`src/rtl/multiplier_pkg.sv`:
```
// Shared widths and types for the approximate 4x4 multiplier.
package multiplier_pkg;
    localparam int unsigned OP_W        = 4;
    localparam int unsigned PROD_W      = 8;
    localparam int unsigned ERR_W       = 4;
    localparam int unsigned APPROX_COLS = 3;

    typedef logic [OP_W-1:0]   op_t;
    typedef logic [PROD_W-1:0] prod_t;
    typedef logic [ERR_W-1:0]  err_t;
endpackage

```
`src/rtl/multiplier_approx_mul_core.sv`:
```
// Combinational approximate multiplier core: the low APPROX_COLS columns
// OR their partial products (no carries); higher columns are summed exactly.
module approx_mul_core
    import multiplier_pkg::*;
(
    input  logic [OP_W-1:0]   i_a,
    input  logic [OP_W-1:0]   i_b,
    output logic [PROD_W-1:0] o_approx,
    output logic [PROD_W-1:0] o_exact
);

    logic [PROD_W-1:0] w_low;
    logic [PROD_W-1:0] w_high;
    logic [PROD_W-1:0] w_pp;

    // Partial-product reduction: OR into low columns, add into the high part.
    // OR-ing a shifted single bit into w_low is equivalent to a per-column OR.
    always_comb begin
        w_low  = '0;
        w_high = '0;
        w_pp   = '0;
        for (int unsigned i = 0; i < OP_W; i++) begin
            for (int unsigned j = 0; j < OP_W; j++) begin
                w_pp = prod_t'(i_a[j] & i_b[i]) << (i + j);
                if ((i + j) < APPROX_COLS) begin
                    w_low = w_low | w_pp;
                end else begin
                    w_high = w_high + w_pp;
                end
            end
        end
    end

    assign o_approx = w_high + w_low;
    assign o_exact  = prod_t'(i_a) * prod_t'(i_b);

endmodule

```
`src/rtl/multiplier.sv`:
```
// Approximate multiplier top: combinational product plus a one-cycle
// registered product, error and valid flag.
module multiplier
    import multiplier_pkg::*;
(
    input  logic              clk,
    input  logic              rst_n,
    input  logic [OP_W-1:0]   A,
    input  logic [OP_W-1:0]   B,
    input  logic              in_valid,
    output logic [PROD_W-1:0] result,
    output logic [PROD_W-1:0] result_q,
    output logic [ERR_W-1:0]  err_q,
    output logic              out_valid
);

    logic [PROD_W-1:0] w_approx;
    logic [PROD_W-1:0] w_exact;
    logic [ERR_W-1:0]  w_err;

    logic [PROD_W-1:0] r_result_q;
    logic [ERR_W-1:0]  r_err_q;
    logic              r_out_valid;

    approx_mul_core u_core (
        .i_a      (A),
        .i_b      (B),
        .o_approx (w_approx),
        .o_exact  (w_exact)
    );

    // Error never exceeds 10, so it always fits the narrow field.
    assign w_err = err_t'(w_exact - w_approx);

    // Output registers: load on valid input, valid flag follows in_valid.
    always_ff @(posedge clk or negedge rst_n) begin
        if (!rst_n) begin
            r_result_q  <= '0;
            r_err_q     <= '0;
            r_out_valid <= 1'b0;
        end else begin
            r_out_valid <= in_valid;
            if (in_valid) begin
                r_result_q <= w_approx;
                r_err_q    <= w_err;
            end
        end
    end

    assign result    = w_approx;
    assign result_q  = r_result_q;
    assign err_q     = r_err_q;
    assign out_valid = r_out_valid;

endmodule

```
`config.mk`:
```
export PLATFORM = asap7
export DESIGN_NAME = multiplier
export DESIGN_NICKNAME = d
export VERILOG_FILES = /design/src/rtl/multiplier_pkg.sv /design/src/rtl/multiplier_approx_mul_core.sv /design/src/rtl/multiplier.sv
export SDC_FILE = /design/constraint.sdc
export NUM_CORES = 1
export LEC_CHECK = 0
export CAP_MARGIN = 20
export CORE_ASPECT_RATIO = 1.25
export CORE_MARGIN = 2.5
export CORE_UTILIZATION = 55
export CORNER = WC
export DETAILED_ROUTE_END_ITERATION = 12
export DONT_BUFFER_PORTS = 1
export PLACE_DENSITY = 0.86
export SYNTH_ARGS = -nofsm -noshare
export SYNTH_HDL_FRONTEND = slang
export SYNTH_SLANG_ARGS = --single-unit
```
`constraint.sdc`:
```
# times in ps, capacitances in fF
create_clock -name clk -period 400 [get_ports clk]
set_input_delay 20 -clock clk [delete_from_list [all_inputs] [get_ports clk]]
set_output_delay 20 -clock clk [all_outputs]
set_load 1 [all_outputs]
```
=== After elaboration in Yosys (flattened, before gate mapping) ===
Index checks and enable logic that the tools add are counted.

* Add/subtract/negate cells: 11
* Multipliers: 1
* Bitwise logic cells: 21

{| class="wikitable"
|+ Operator list
! kind !! number
|-
| adder 8 bit || 8
|-
| bitwise OR 8 bit || 5
|-
| AND 1 bit || 16
|-
| adder 8 x 6 -> 8 bit || 1
|-
| adder 8 x 7 -> 8 bit || 1
|-
| multiplier 4 x 4 -> 4 bit || 1
|-
| subtractor 4 bit || 1
|}

* Register bits after elaboration: 13
* Bits of input ports: 11
* Output and inout port bits: 21
* Logic and storage cells: 36

=== Logic depth before layout (Yosys ltp) ===
Gate-level depths: netlist of the first run.

* Depth after elaboration: 12
* Mapped depth: 13
* Gate-level depth less buffers: 11

=== Hierarchy ===
From an unflattened synthesis of the first run, not the netlist that was laid out.

* Cells, all modules: 195
* Area total of the unflattened synthesis: 22.759 um^2

{| class="wikitable"
|+ Modules (own cells, without submodules)
! module !! instances !! cells each !! area each (um^2) !! seq. area each (um^2)
|-
| approx_mul_core || 1 || 122 || 12.626 || 0.000
|-
| multiplier || 1 || 73 || 10.133 || 4.928
|}

=== Worst setup path after synthesis of the first run ===
Ideal clock, no wire load.

* Path kind: input-to-reg
* Start point: in A[3]
* End point: reg r_result_q[7], in the netlist result_q[7]
* Setup time: 34.2 ps
* Arrival time: 417.5 ps
* Data required time: 365.8 ps
* Setup slack: -51.7 ps
* Stages on the path: 12
* Buffers on the path: 2
* Path through: BUFx2 AND3x1 OA21x2 AO21x1 NAND2x1 AND4x1 FAx1 INVx1 AO32x1 AO32x1 BUFx3 OA21x2

* Word-level cells in the longest chain between the ends: 11
* Elaborated cells on any way between the ends: 14
* Classes of those cells: add/sub (10); bitwise (4)

{| class="wikitable"
|+ Ends and longest elaborated chain
! item !! line !! RTL
|-
| start, declared || multiplier.sv:8 || <nowiki>input logic [OP_W-1:0] A,</nowiki>
|-
| AND 1 bit || multiplier_approx_mul_core.sv:24 || <nowiki>w_pp = prod_t'(i_a[j] & i_b[i]) << (i + j);</nowiki>
|-
| adder 8 bit (7 in series) || multiplier_approx_mul_core.sv:28 || <nowiki>w_high = w_high + w_pp;</nowiki>
|-
| adder 8 x 6 -> 8 bit || multiplier_approx_mul_core.sv:28 ||
|-
| adder 8 x 7 -> 8 bit (*) || multiplier_approx_mul_core.sv:28 ||
|-
| adder 8 bit (*) || multiplier_approx_mul_core.sv:34 || <nowiki>assign o_approx = w_high + w_low;</nowiki>
|-
| via result[7] || multiplier.sv:11 || <nowiki>output logic [PROD_W-1:0] result,</nowiki>
|-
| end signal, assigned || multiplier.sv:44 || <nowiki>r_result_q <= w_approx;</nowiki>
|-
| end, declared || multiplier.sv:21 || <nowiki>logic [PROD_W-1:0] r_result_q;</nowiki>
|}

The timed path passes the listed nets; every way through them passes the cells marked *.
A chain may end at the register's enable or synchronous reset.

=== Worst setup path in the final report of the first run ===
* Start point: in A[1]
* End point: out result[7]

* Word-level cells in the longest chain between the ends: 9
* Elaborated cells on any way between the ends: 17
* Classes of those cells: add/sub (8); bitwise (9)

{| class="wikitable"
|+ Ends and longest elaborated chain
! item !! line
|-
| AND 1 bit || multiplier_approx_mul_core.sv:24
|-
| adder 8 bit (5 in series) || multiplier_approx_mul_core.sv:28
|-
| adder 8 x 6 -> 8 bit || multiplier_approx_mul_core.sv:28
|-
| adder 8 x 7 -> 8 bit || multiplier_approx_mul_core.sv:28
|-
| adder 8 bit (*) || multiplier_approx_mul_core.sv:34
|-
| end, declared || multiplier.sv:11
|}

Every way passes the cells marked *; elsewhere a longest branch is shown, timed or not.

==> results by group, run 1 <==
Cells and area
  – Share of layout cells above drive strength 1: 0.360
  – Post-route cell area: between 15 and 20 um^2
  – Area Overhead vs Synth: 13.9%
  – Final nets: ~160
  – Number of antenna diodes: 0

Routing
  – Highest routed layer: M5
  – Total number of vias: around 1100
  – DR pass1 iterations: 2
  – M4 Wirelength: 43 um
  – Drt first-iter violations: 15
  – M2 WL: a little under 100 um
  – Vias per Instance: slightly below 6
  – DRT Wirelength: about 320 um
  – DRC viols: 0
  – Mean routed wirelength per cell: 1.68 um
  – M3 WL: ~150 um
  – Antenna Nets Post-Route: 0

Worst hold path
  – HP Class: in -> async

Timing
  – Clock skew: 0 ps
  – Final WS setup: -6.22 ps
  – Pins over their slew limit: 0
  – RSZ-0062 raised after global routing: true
  – Fmax: 2460 MHz
  – Worst slew margin: 0.524
  – Post-route setup TNS: -6.22 ps
  – Worst-Margin Slew: 152 ps
  – Final Hold Fails: 0
  – Final worst path period share: 1.02
  – Final setup vio count: 1
  – Min cycle time layout: 406 ps

Critical path
  – R2r endpoint: result_q[7]$_DFFE_PN0P_
  – Slowest CP cell: AO32x1
  – Depth of the worst register-to-register path: 2
  – CP required: roughly 380 ps
  – R2R setup slack: ~210 ps
  – Cell chain of the critical path: AND2x4, XNOR2x1, XNOR2x1, XNOR2x1, AND2x4, FAx1, INVx1, AO32x1, AO32x1, BUFx3
  – Critical path origin: A[1]
  – CP delay by family, top: XOR/XNOR gates
  – Worst Path Max Fanout: 9
  – CP Capture Type: output pin
  – Worst R2R Start: result_q[7]$_DFFE_PN0P_
  – Startpoint Class: input pin
  – Crit-path max cell delay: 51 ps
  – Bufs and invs on worst path: 2
  – Critical path class: in -> out
  – Crit path top cell by count: XNOR2x1
  – CP arrival: a little under 400 ps

Placed design
  – Detailed Place HPWL: between 200 and 300 um
  – Port bufs: 0
  – GP Congestion: around 0.47
  – DP Area: 16.6 um^2
  – Dpl ws: -9.47 ps

Status
  – Outcome: finished, violations left
  – Violated checks: setup timing

Floorplan
  – DIE AREA: about 110 um^2
  – Row count: 21
  – IO Count: 32
  – Core Region: approximately 27 um^2
  – Starting Density: 0.588
  – Die height: about 11 um
  – Die width: 9.77 um

Synthesis
  – Most common flop cell mapped by yosys: DFFASRHQNx1
  – Netlist cell types: 30
  – Mean Syn Cell Area: roughly 0.12 um^2
  – Asr flop ratio synth: 1.00
  – Post-synthesis sequential area ratio: 0.291
  – Warnings from Yosys: 1
  – Syn Inst Count: 130
  – Yosys reg bits: 12
  – Cell area after synthesis: about 16 um^2

Global route
  – Largest net degree at the start of global routing: 14
  – Vias in the first global route: 1016
  – First-pass GRT wire length: roughly 520 um
  – Total track usage: 0.0370
  – Grt ovf: 0

CTS
  – CTS tree: done
  – Worst-path clk slew: ~35 ps
  – Clock Sinks: 12
  – H-Tree Depth: 1
  – CTS Buffer Depth: 2
  – Root buf cell: BUFx2
  – Worst-skew pair later-pin latency: approximately 60 ps
  – Total CTS buffers: 3

Pwr
  – VDD IR max: roughly 2.5 mV
  – P per Cell Area: 4470 mW/mm^2
  – Leak: roughly 170 nW

Job
  – Max Cap Violations: 0
[power breakdown]
part           internal [mW]  total, mW  switching [mW]
clock network         0.0125     0.0214         0.00889
registers             0.0263     0.0282         0.00179
logic                 0.0157     0.0301          0.0143
total                 0.0546     0.0797          0.0250
[worst register-to-register path: stages, from the launching register on]
cell and delay [ps]:
DFFASRHQNx1 102, NAND2x1 29, OA21x2 37
[worst max path at each step]
stage / end / cells past startpoint
final: result[7] / 10
after global routing: result[7] / 10
after CTS: result[7] / 10
after detailed placement: result_q[7]$_DFFE_PN0P_ / 11
after global placement: result_q[7]$_DFFE_PN0P_ / 11
after floorplan: result_q[7]$_DFFE_PN0P_ / 12
[routing by layer]
layer  GRT usage  vias up
M7             0        -
M6             0        0
M5        0.0224        0
M4        0.0200       18
M3        0.0726       73
M2        0.0670      597
M1             -      426
[synth_stat cells, types with 3 or more instances]
| master | n | area share |
|---|---|---|
| INVx1 | 26 | 0.073 |
| DFFASRHQNx1 | 12 | 0.29 |
| NAND2x1 | 11 | 0.061 |
| OA21x2 | 10 | 0.065 |
| AO21x1 | 9 | 0.050 |
| AND2x2 | 7 | 0.039 |
| BUFx2 | 7 | 0.033 |
| AND3x1 | 5 | 0.028 |
| BUFx6f | 5 | 0.047 |
| XNOR2x1 | 5 | 0.056 |
| AND2x4 | 3 | 0.028 |
| AO22x1 | 3 | 0.025 |
| AO32x1 | 3 | 0.022 |
| OA211x2 | 3 | 0.022 |
[per-stage QoR]
stage / total power [mW] / instances / util / hold slack, ps
after CTS: 0.0799 / 189 / 0.661 / 0.228
after detailed placement: 0.0571 / 177 / 0.624 / -7.64
final: 0.0797 / 192 / 0.669 / 2.93
after global routing: 0.0833 / 192 / 0.669 / 2.92
after floorplan: 0.0574 / 141 / - / -8.25
after global placement: 0.0567 / 177 / 0.624 / -7.69
[area by class of cell]
cell class	count	area (um^2)
tie	13	0.569
fill	157	8.81
tap	42	1.22
clock buffer	4	0.394
timing repair buffer	18	1.33
sequential	12	4.55
multi-input combinational	77	8.62
inverter	26	1.15
[sequential cells by signal, summed over array words and instances, names as in the netlist]
register   flops
result_q       8
out_valid      1
err_q          3
[timing repair]
item,4_1_cts,5_1_grt
resized for setup,1,0
hold endpoints to repair,19,2
pin swaps,4,2
hold buffers,7,2
setup buffers,1,1
setup endpoints to repair,1,1
[cell families after synthesis]
logic type	count (synthesis)	share of synthesized area
XOR/XNOR	8	0.0866
AND/OR/NAND/NOR	33	0.199
other	2	0.00559
AO/OA/AOI/OAI	32	0.218
adder cells (fa/ha/maj)	4	0.0428
buffers and inverters	39	0.157
flip-flops	12	0.291
[placed cells by master (no fill, tap or decap), types with 4 or more instances in the layout]
| master | netlist | layout |
|---|---|---|
| DFFASRHQNx1 | 12 | 12 |
| AND3x1 | 5 | 5 |
| NAND2x1 | 11 | 11 |
| AO21x1 | 9 | 9 |
| BUFx2 | 7 | 20 |
| AND2x2 | 7 | 6 |
| INVx1 | 26 | 25 |
| TIEHIx1 | 1 | 12 |
| OA21x2 | 10 | 10 |
| AND2x4 | 3 | 4 |
| XNOR2x1 | 5 | 5 |
Note: power is estimated with default switching activity, not from simulation.
==> inputs of run 2 (changes only) <==
- ABC_AREA: not set -> 1
- clock period: 400 -> 360 ps (I/O delays scaled with it)
==> results by group, run 2 <==
Pwr
  – Final Total Pwr: 94.7 uW
  – P per Cell Area: approximately 4500 mW/mm^2
  – Leak: 192 nW
  – VDD IR max: 2.63 mV
  – Comb pwr share: 0.427
  – Clock network fraction of design power: 0.247
  – Sequential power share: 0.326
  – P_sw: about 34 uW
  – Internal: around 60 uW
  – Sw frac: 0.358

Routing
  – DRT Wirelength: 334 um
  – Mean routed wirelength per cell: approximately 1.5 um
  – Antenna Nets Post-Route: 0
  – DRC viols: 0
  – DR pass1 iterations: 2
  – Drt first-iter violations: 6
  – Total number of vias: 1220
  – Vias per Instance: approximately 5.4

Synthesis
  – Top-area cell type share of the netlist area: 0.260
  – Post-synthesis sequential area ratio: 0.260
  – Syn Inst Count: 150
  – Most common flop cell mapped by yosys: DFFASRHQNx1
  – Asr flop ratio synth: 1.00
  – Compound-Gate Fraction of Synth Area: 0.237
  – Top-count cell post-synth: INVx1
  – XOR/XNOR Fraction of Synth Area: 0.0649
  – Largest family of logic cells by synthesized area: simple AND/OR/NAND/NOR gates
  – Cell area after synthesis: between 15 and 20 um^2
  – Netlist cell types: 30
  – Commonest cells post-synth: 28 x INVx1, 17 x NAND2x1, 16 x NOR2x1
  – Mean Syn Cell Area: about 0.12 um^2
  – Warnings from Yosys: 1
  – Yosys reg bits: 12
  – Adder-cell share of the synthesized area: 0.0383
  – Largest cells by area after synthesis: DFFASRHQNx1 26%, AOI21x1 8.7%, NAND2x1 8.5%
  – Simple-gate portion of the synthesized area: 0.275
  – Most area-hungry cell type in the Yosys netlist: DFFASRHQNx1

Cells and area
  – Commonest non-fill, non-tap cell in the layout: INVx1
  – Commonest cells after routing, fill and taps aside: 27 x INVx1, 24 x BUFx2, 15 x NAND2x1, 14 x NOR2x1, 13 x AOI21x1
  – Largest register FFs: 8
  – Share of layout cells above drive strength 1: 0.333
  – Number of antenna diodes: 0
  – Final nets: roughly 190
  – Final design utilization: 0.709
  – Area Overhead vs Synth: 19.5%
  – Filler cells: approximately 170

Global route
  – Global route hottest layer: M3
  – Grt M2 use: 0.0691
  – First-pass GRT wire length: roughly 540 um
  – M4 usage: 0.0147
  – Total track usage: 0.0372
  – Vias in the first global route: ~1100
  – M3 global-route usage: 0.0792
  – Largest net degree at the start of global routing: 19
  – Grt ovf: 0

Critical path
  – CP Capture Type: output pin
  – Worst Path Max Fanout: 6
  – Depth of the worst register-to-register path: 3
  – CP required: 342 ps
  – Critical path class: in -> out
  – CP arrival: approximately 330 ps
  – R2R setup slack: 146 ps
  – R2r endpoint: err_q[1]$_DFFE_PN0P_
  – Startpoint Class: input pin
  – Worst R2R Start: err_q[1]$_DFFE_PN0P_

Floorplan
  – Die height: 11.3 um
  – Core Region: roughly 30 um^2
  – Starting Density: 0.594
  – Row count: 22
  – IO Count: 32
  – Die width: roughly 10 um
  – DIE AREA: between 100 and 150 um^2

CTS
  – CTS tree: done
  – CTS Buffer Depth: 2
  – H-Tree Depth: 1
  – Total CTS buffers: 3
  – Worst-path clk slew: between 30 and 40 ps
  – Worst-skew pair later-pin latency: just under 60 ps
  – Root buf cell: BUFx2
  – Clock Sinks: 12

Timing
  – Pins over their slew limit: 0
  – Final Hold Fails: 0
  – Min cycle time layout: ~350 ps
  – Clock skew: 0 ps
  – Worst-Margin Slew: between 100 and 150 ps
  – Final setup vio count: 0
  – RSZ-0062 raised after global routing: true
  – Fmax: approximately 2900 MHz
  – Worst slew margin: 0.605
  – Final worst path period share: 0.966

Status
  – Outcome: complete, no violations

Job
  – Max Cap Violations: 0

Placed design
  – Port bufs: 0
  – GP Congestion: between 0.4 and 0.5
  – Detailed Place HPWL: between 300 and 400 um

Worst hold path
  – HP Class: in -> async
[run 2: cell types whose count changed after synthesis, moves of 4 or more]
cell     change
NOR2x1      +15
AOI21x1     +13
OAI21x1     +10
OA21x2       -8
NAND2x1      +6
NAND2x2      +5
XNOR2x1      -5
AND3x1       -4
XOR2x2       +4
[run 2: power by group through the flow]
stage          clock network [mW]  registers [mW]  logic (mW)
2_1_floorplan                   0          0.0313      0.0362
3_3_place_gp                    0          0.0314      0.0364
3_5_place_dp                    0          0.0315      0.0370
4_1_cts                    0.0235          0.0309      0.0399
5_1_grt                    0.0247          0.0311      0.0432
6_report                   0.0234          0.0308      0.0404
[run 2: repair_timing]
item	4_1_cts	5_1_grt
gates resized for setup	1	4
pin swaps	3	12
endpoints found under the setup margin	1	1
hold buffers	10	1
setup buffers	1	2
hold endpoints to repair	24	1
[run 2: per-layer routing]
metal  wire length (um)  part of all wire  vias up
M2                  108              0.32      646
M3                  168              0.50       57
M6                    0                 0        0
M7                    0                 0        -
M4                   33             0.099       19
M1                    -                 -      498
M5                   23             0.069        0
[run 2: cells by family (layout without fill, tap and decap cells)]
family                     Yosys count  after routing
AOI/OAI and AO/OA                   37             37
other                                2             13
DFF                                 12             12
buffers and inverters               38             57
and+or+nand+nor                     50             50
xor gates and xnor gates             7              7
adders and majority gates            4              4
[run 2: cell type report]
class | instances | area [um^2] | share of cell area
tie | 13 | 0.569 | 0.0272
tap | 44 | 1.28 | 0.0613
inverter | 30 | 1.37 | 0.0655
sequential | 12 | 4.55 | 0.217
multi-input combinational | 98 | 11.1 | 0.529
timing repair buffer | 23 | 1.71 | 0.0815
clock buffer | 4 | 0.394 | 0.0188
[run 2: through the flow]
step	setup TNS (ps)	setup slack [ps]	hold slack, ps	cell area (um^2)	cells
2_1_floorplan	-89.1	-41.1	-10.2	18.5	161
3_3_place_gp	0	0.746	-9.73	19.4	207
3_5_place_dp	-15.1	-9.28	-9.70	19.4	207
4_1_cts	0	1.45	1.34	20.5	221
5_1_grt	-8.28	-8.28	0.900	20.9	224
6_report	0	12.2	2.48	20.9	224
[run 2: critical path, cell delays in order]
cell     delay (ps)
NAND2x2          22
XNOR2x2          65
NAND2x2          19
AOI21x1          18
OAI21x1          19
INVx2            16
FAx1             39
INVx1            36
AOI21x1          27
NOR2x1           26
INVx1            22
[run 2: worst max path at each step]
stage	from	to	slack, ps	depth (start not counted)
floorplan	A[1]	result_q[6]$_DFFE_PN0P_	-41	12
global placement	B[2]	err_q[2]$_DFFE_PN0P_	0.7	9
detailed placement	B[2]	err_q[2]$_DFFE_PN0P_	-9	9
CTS	A[0]	result[6]	1	11
global route	B[3]	result[6]	-8	11
finish	B[3]	result[6]	12	11
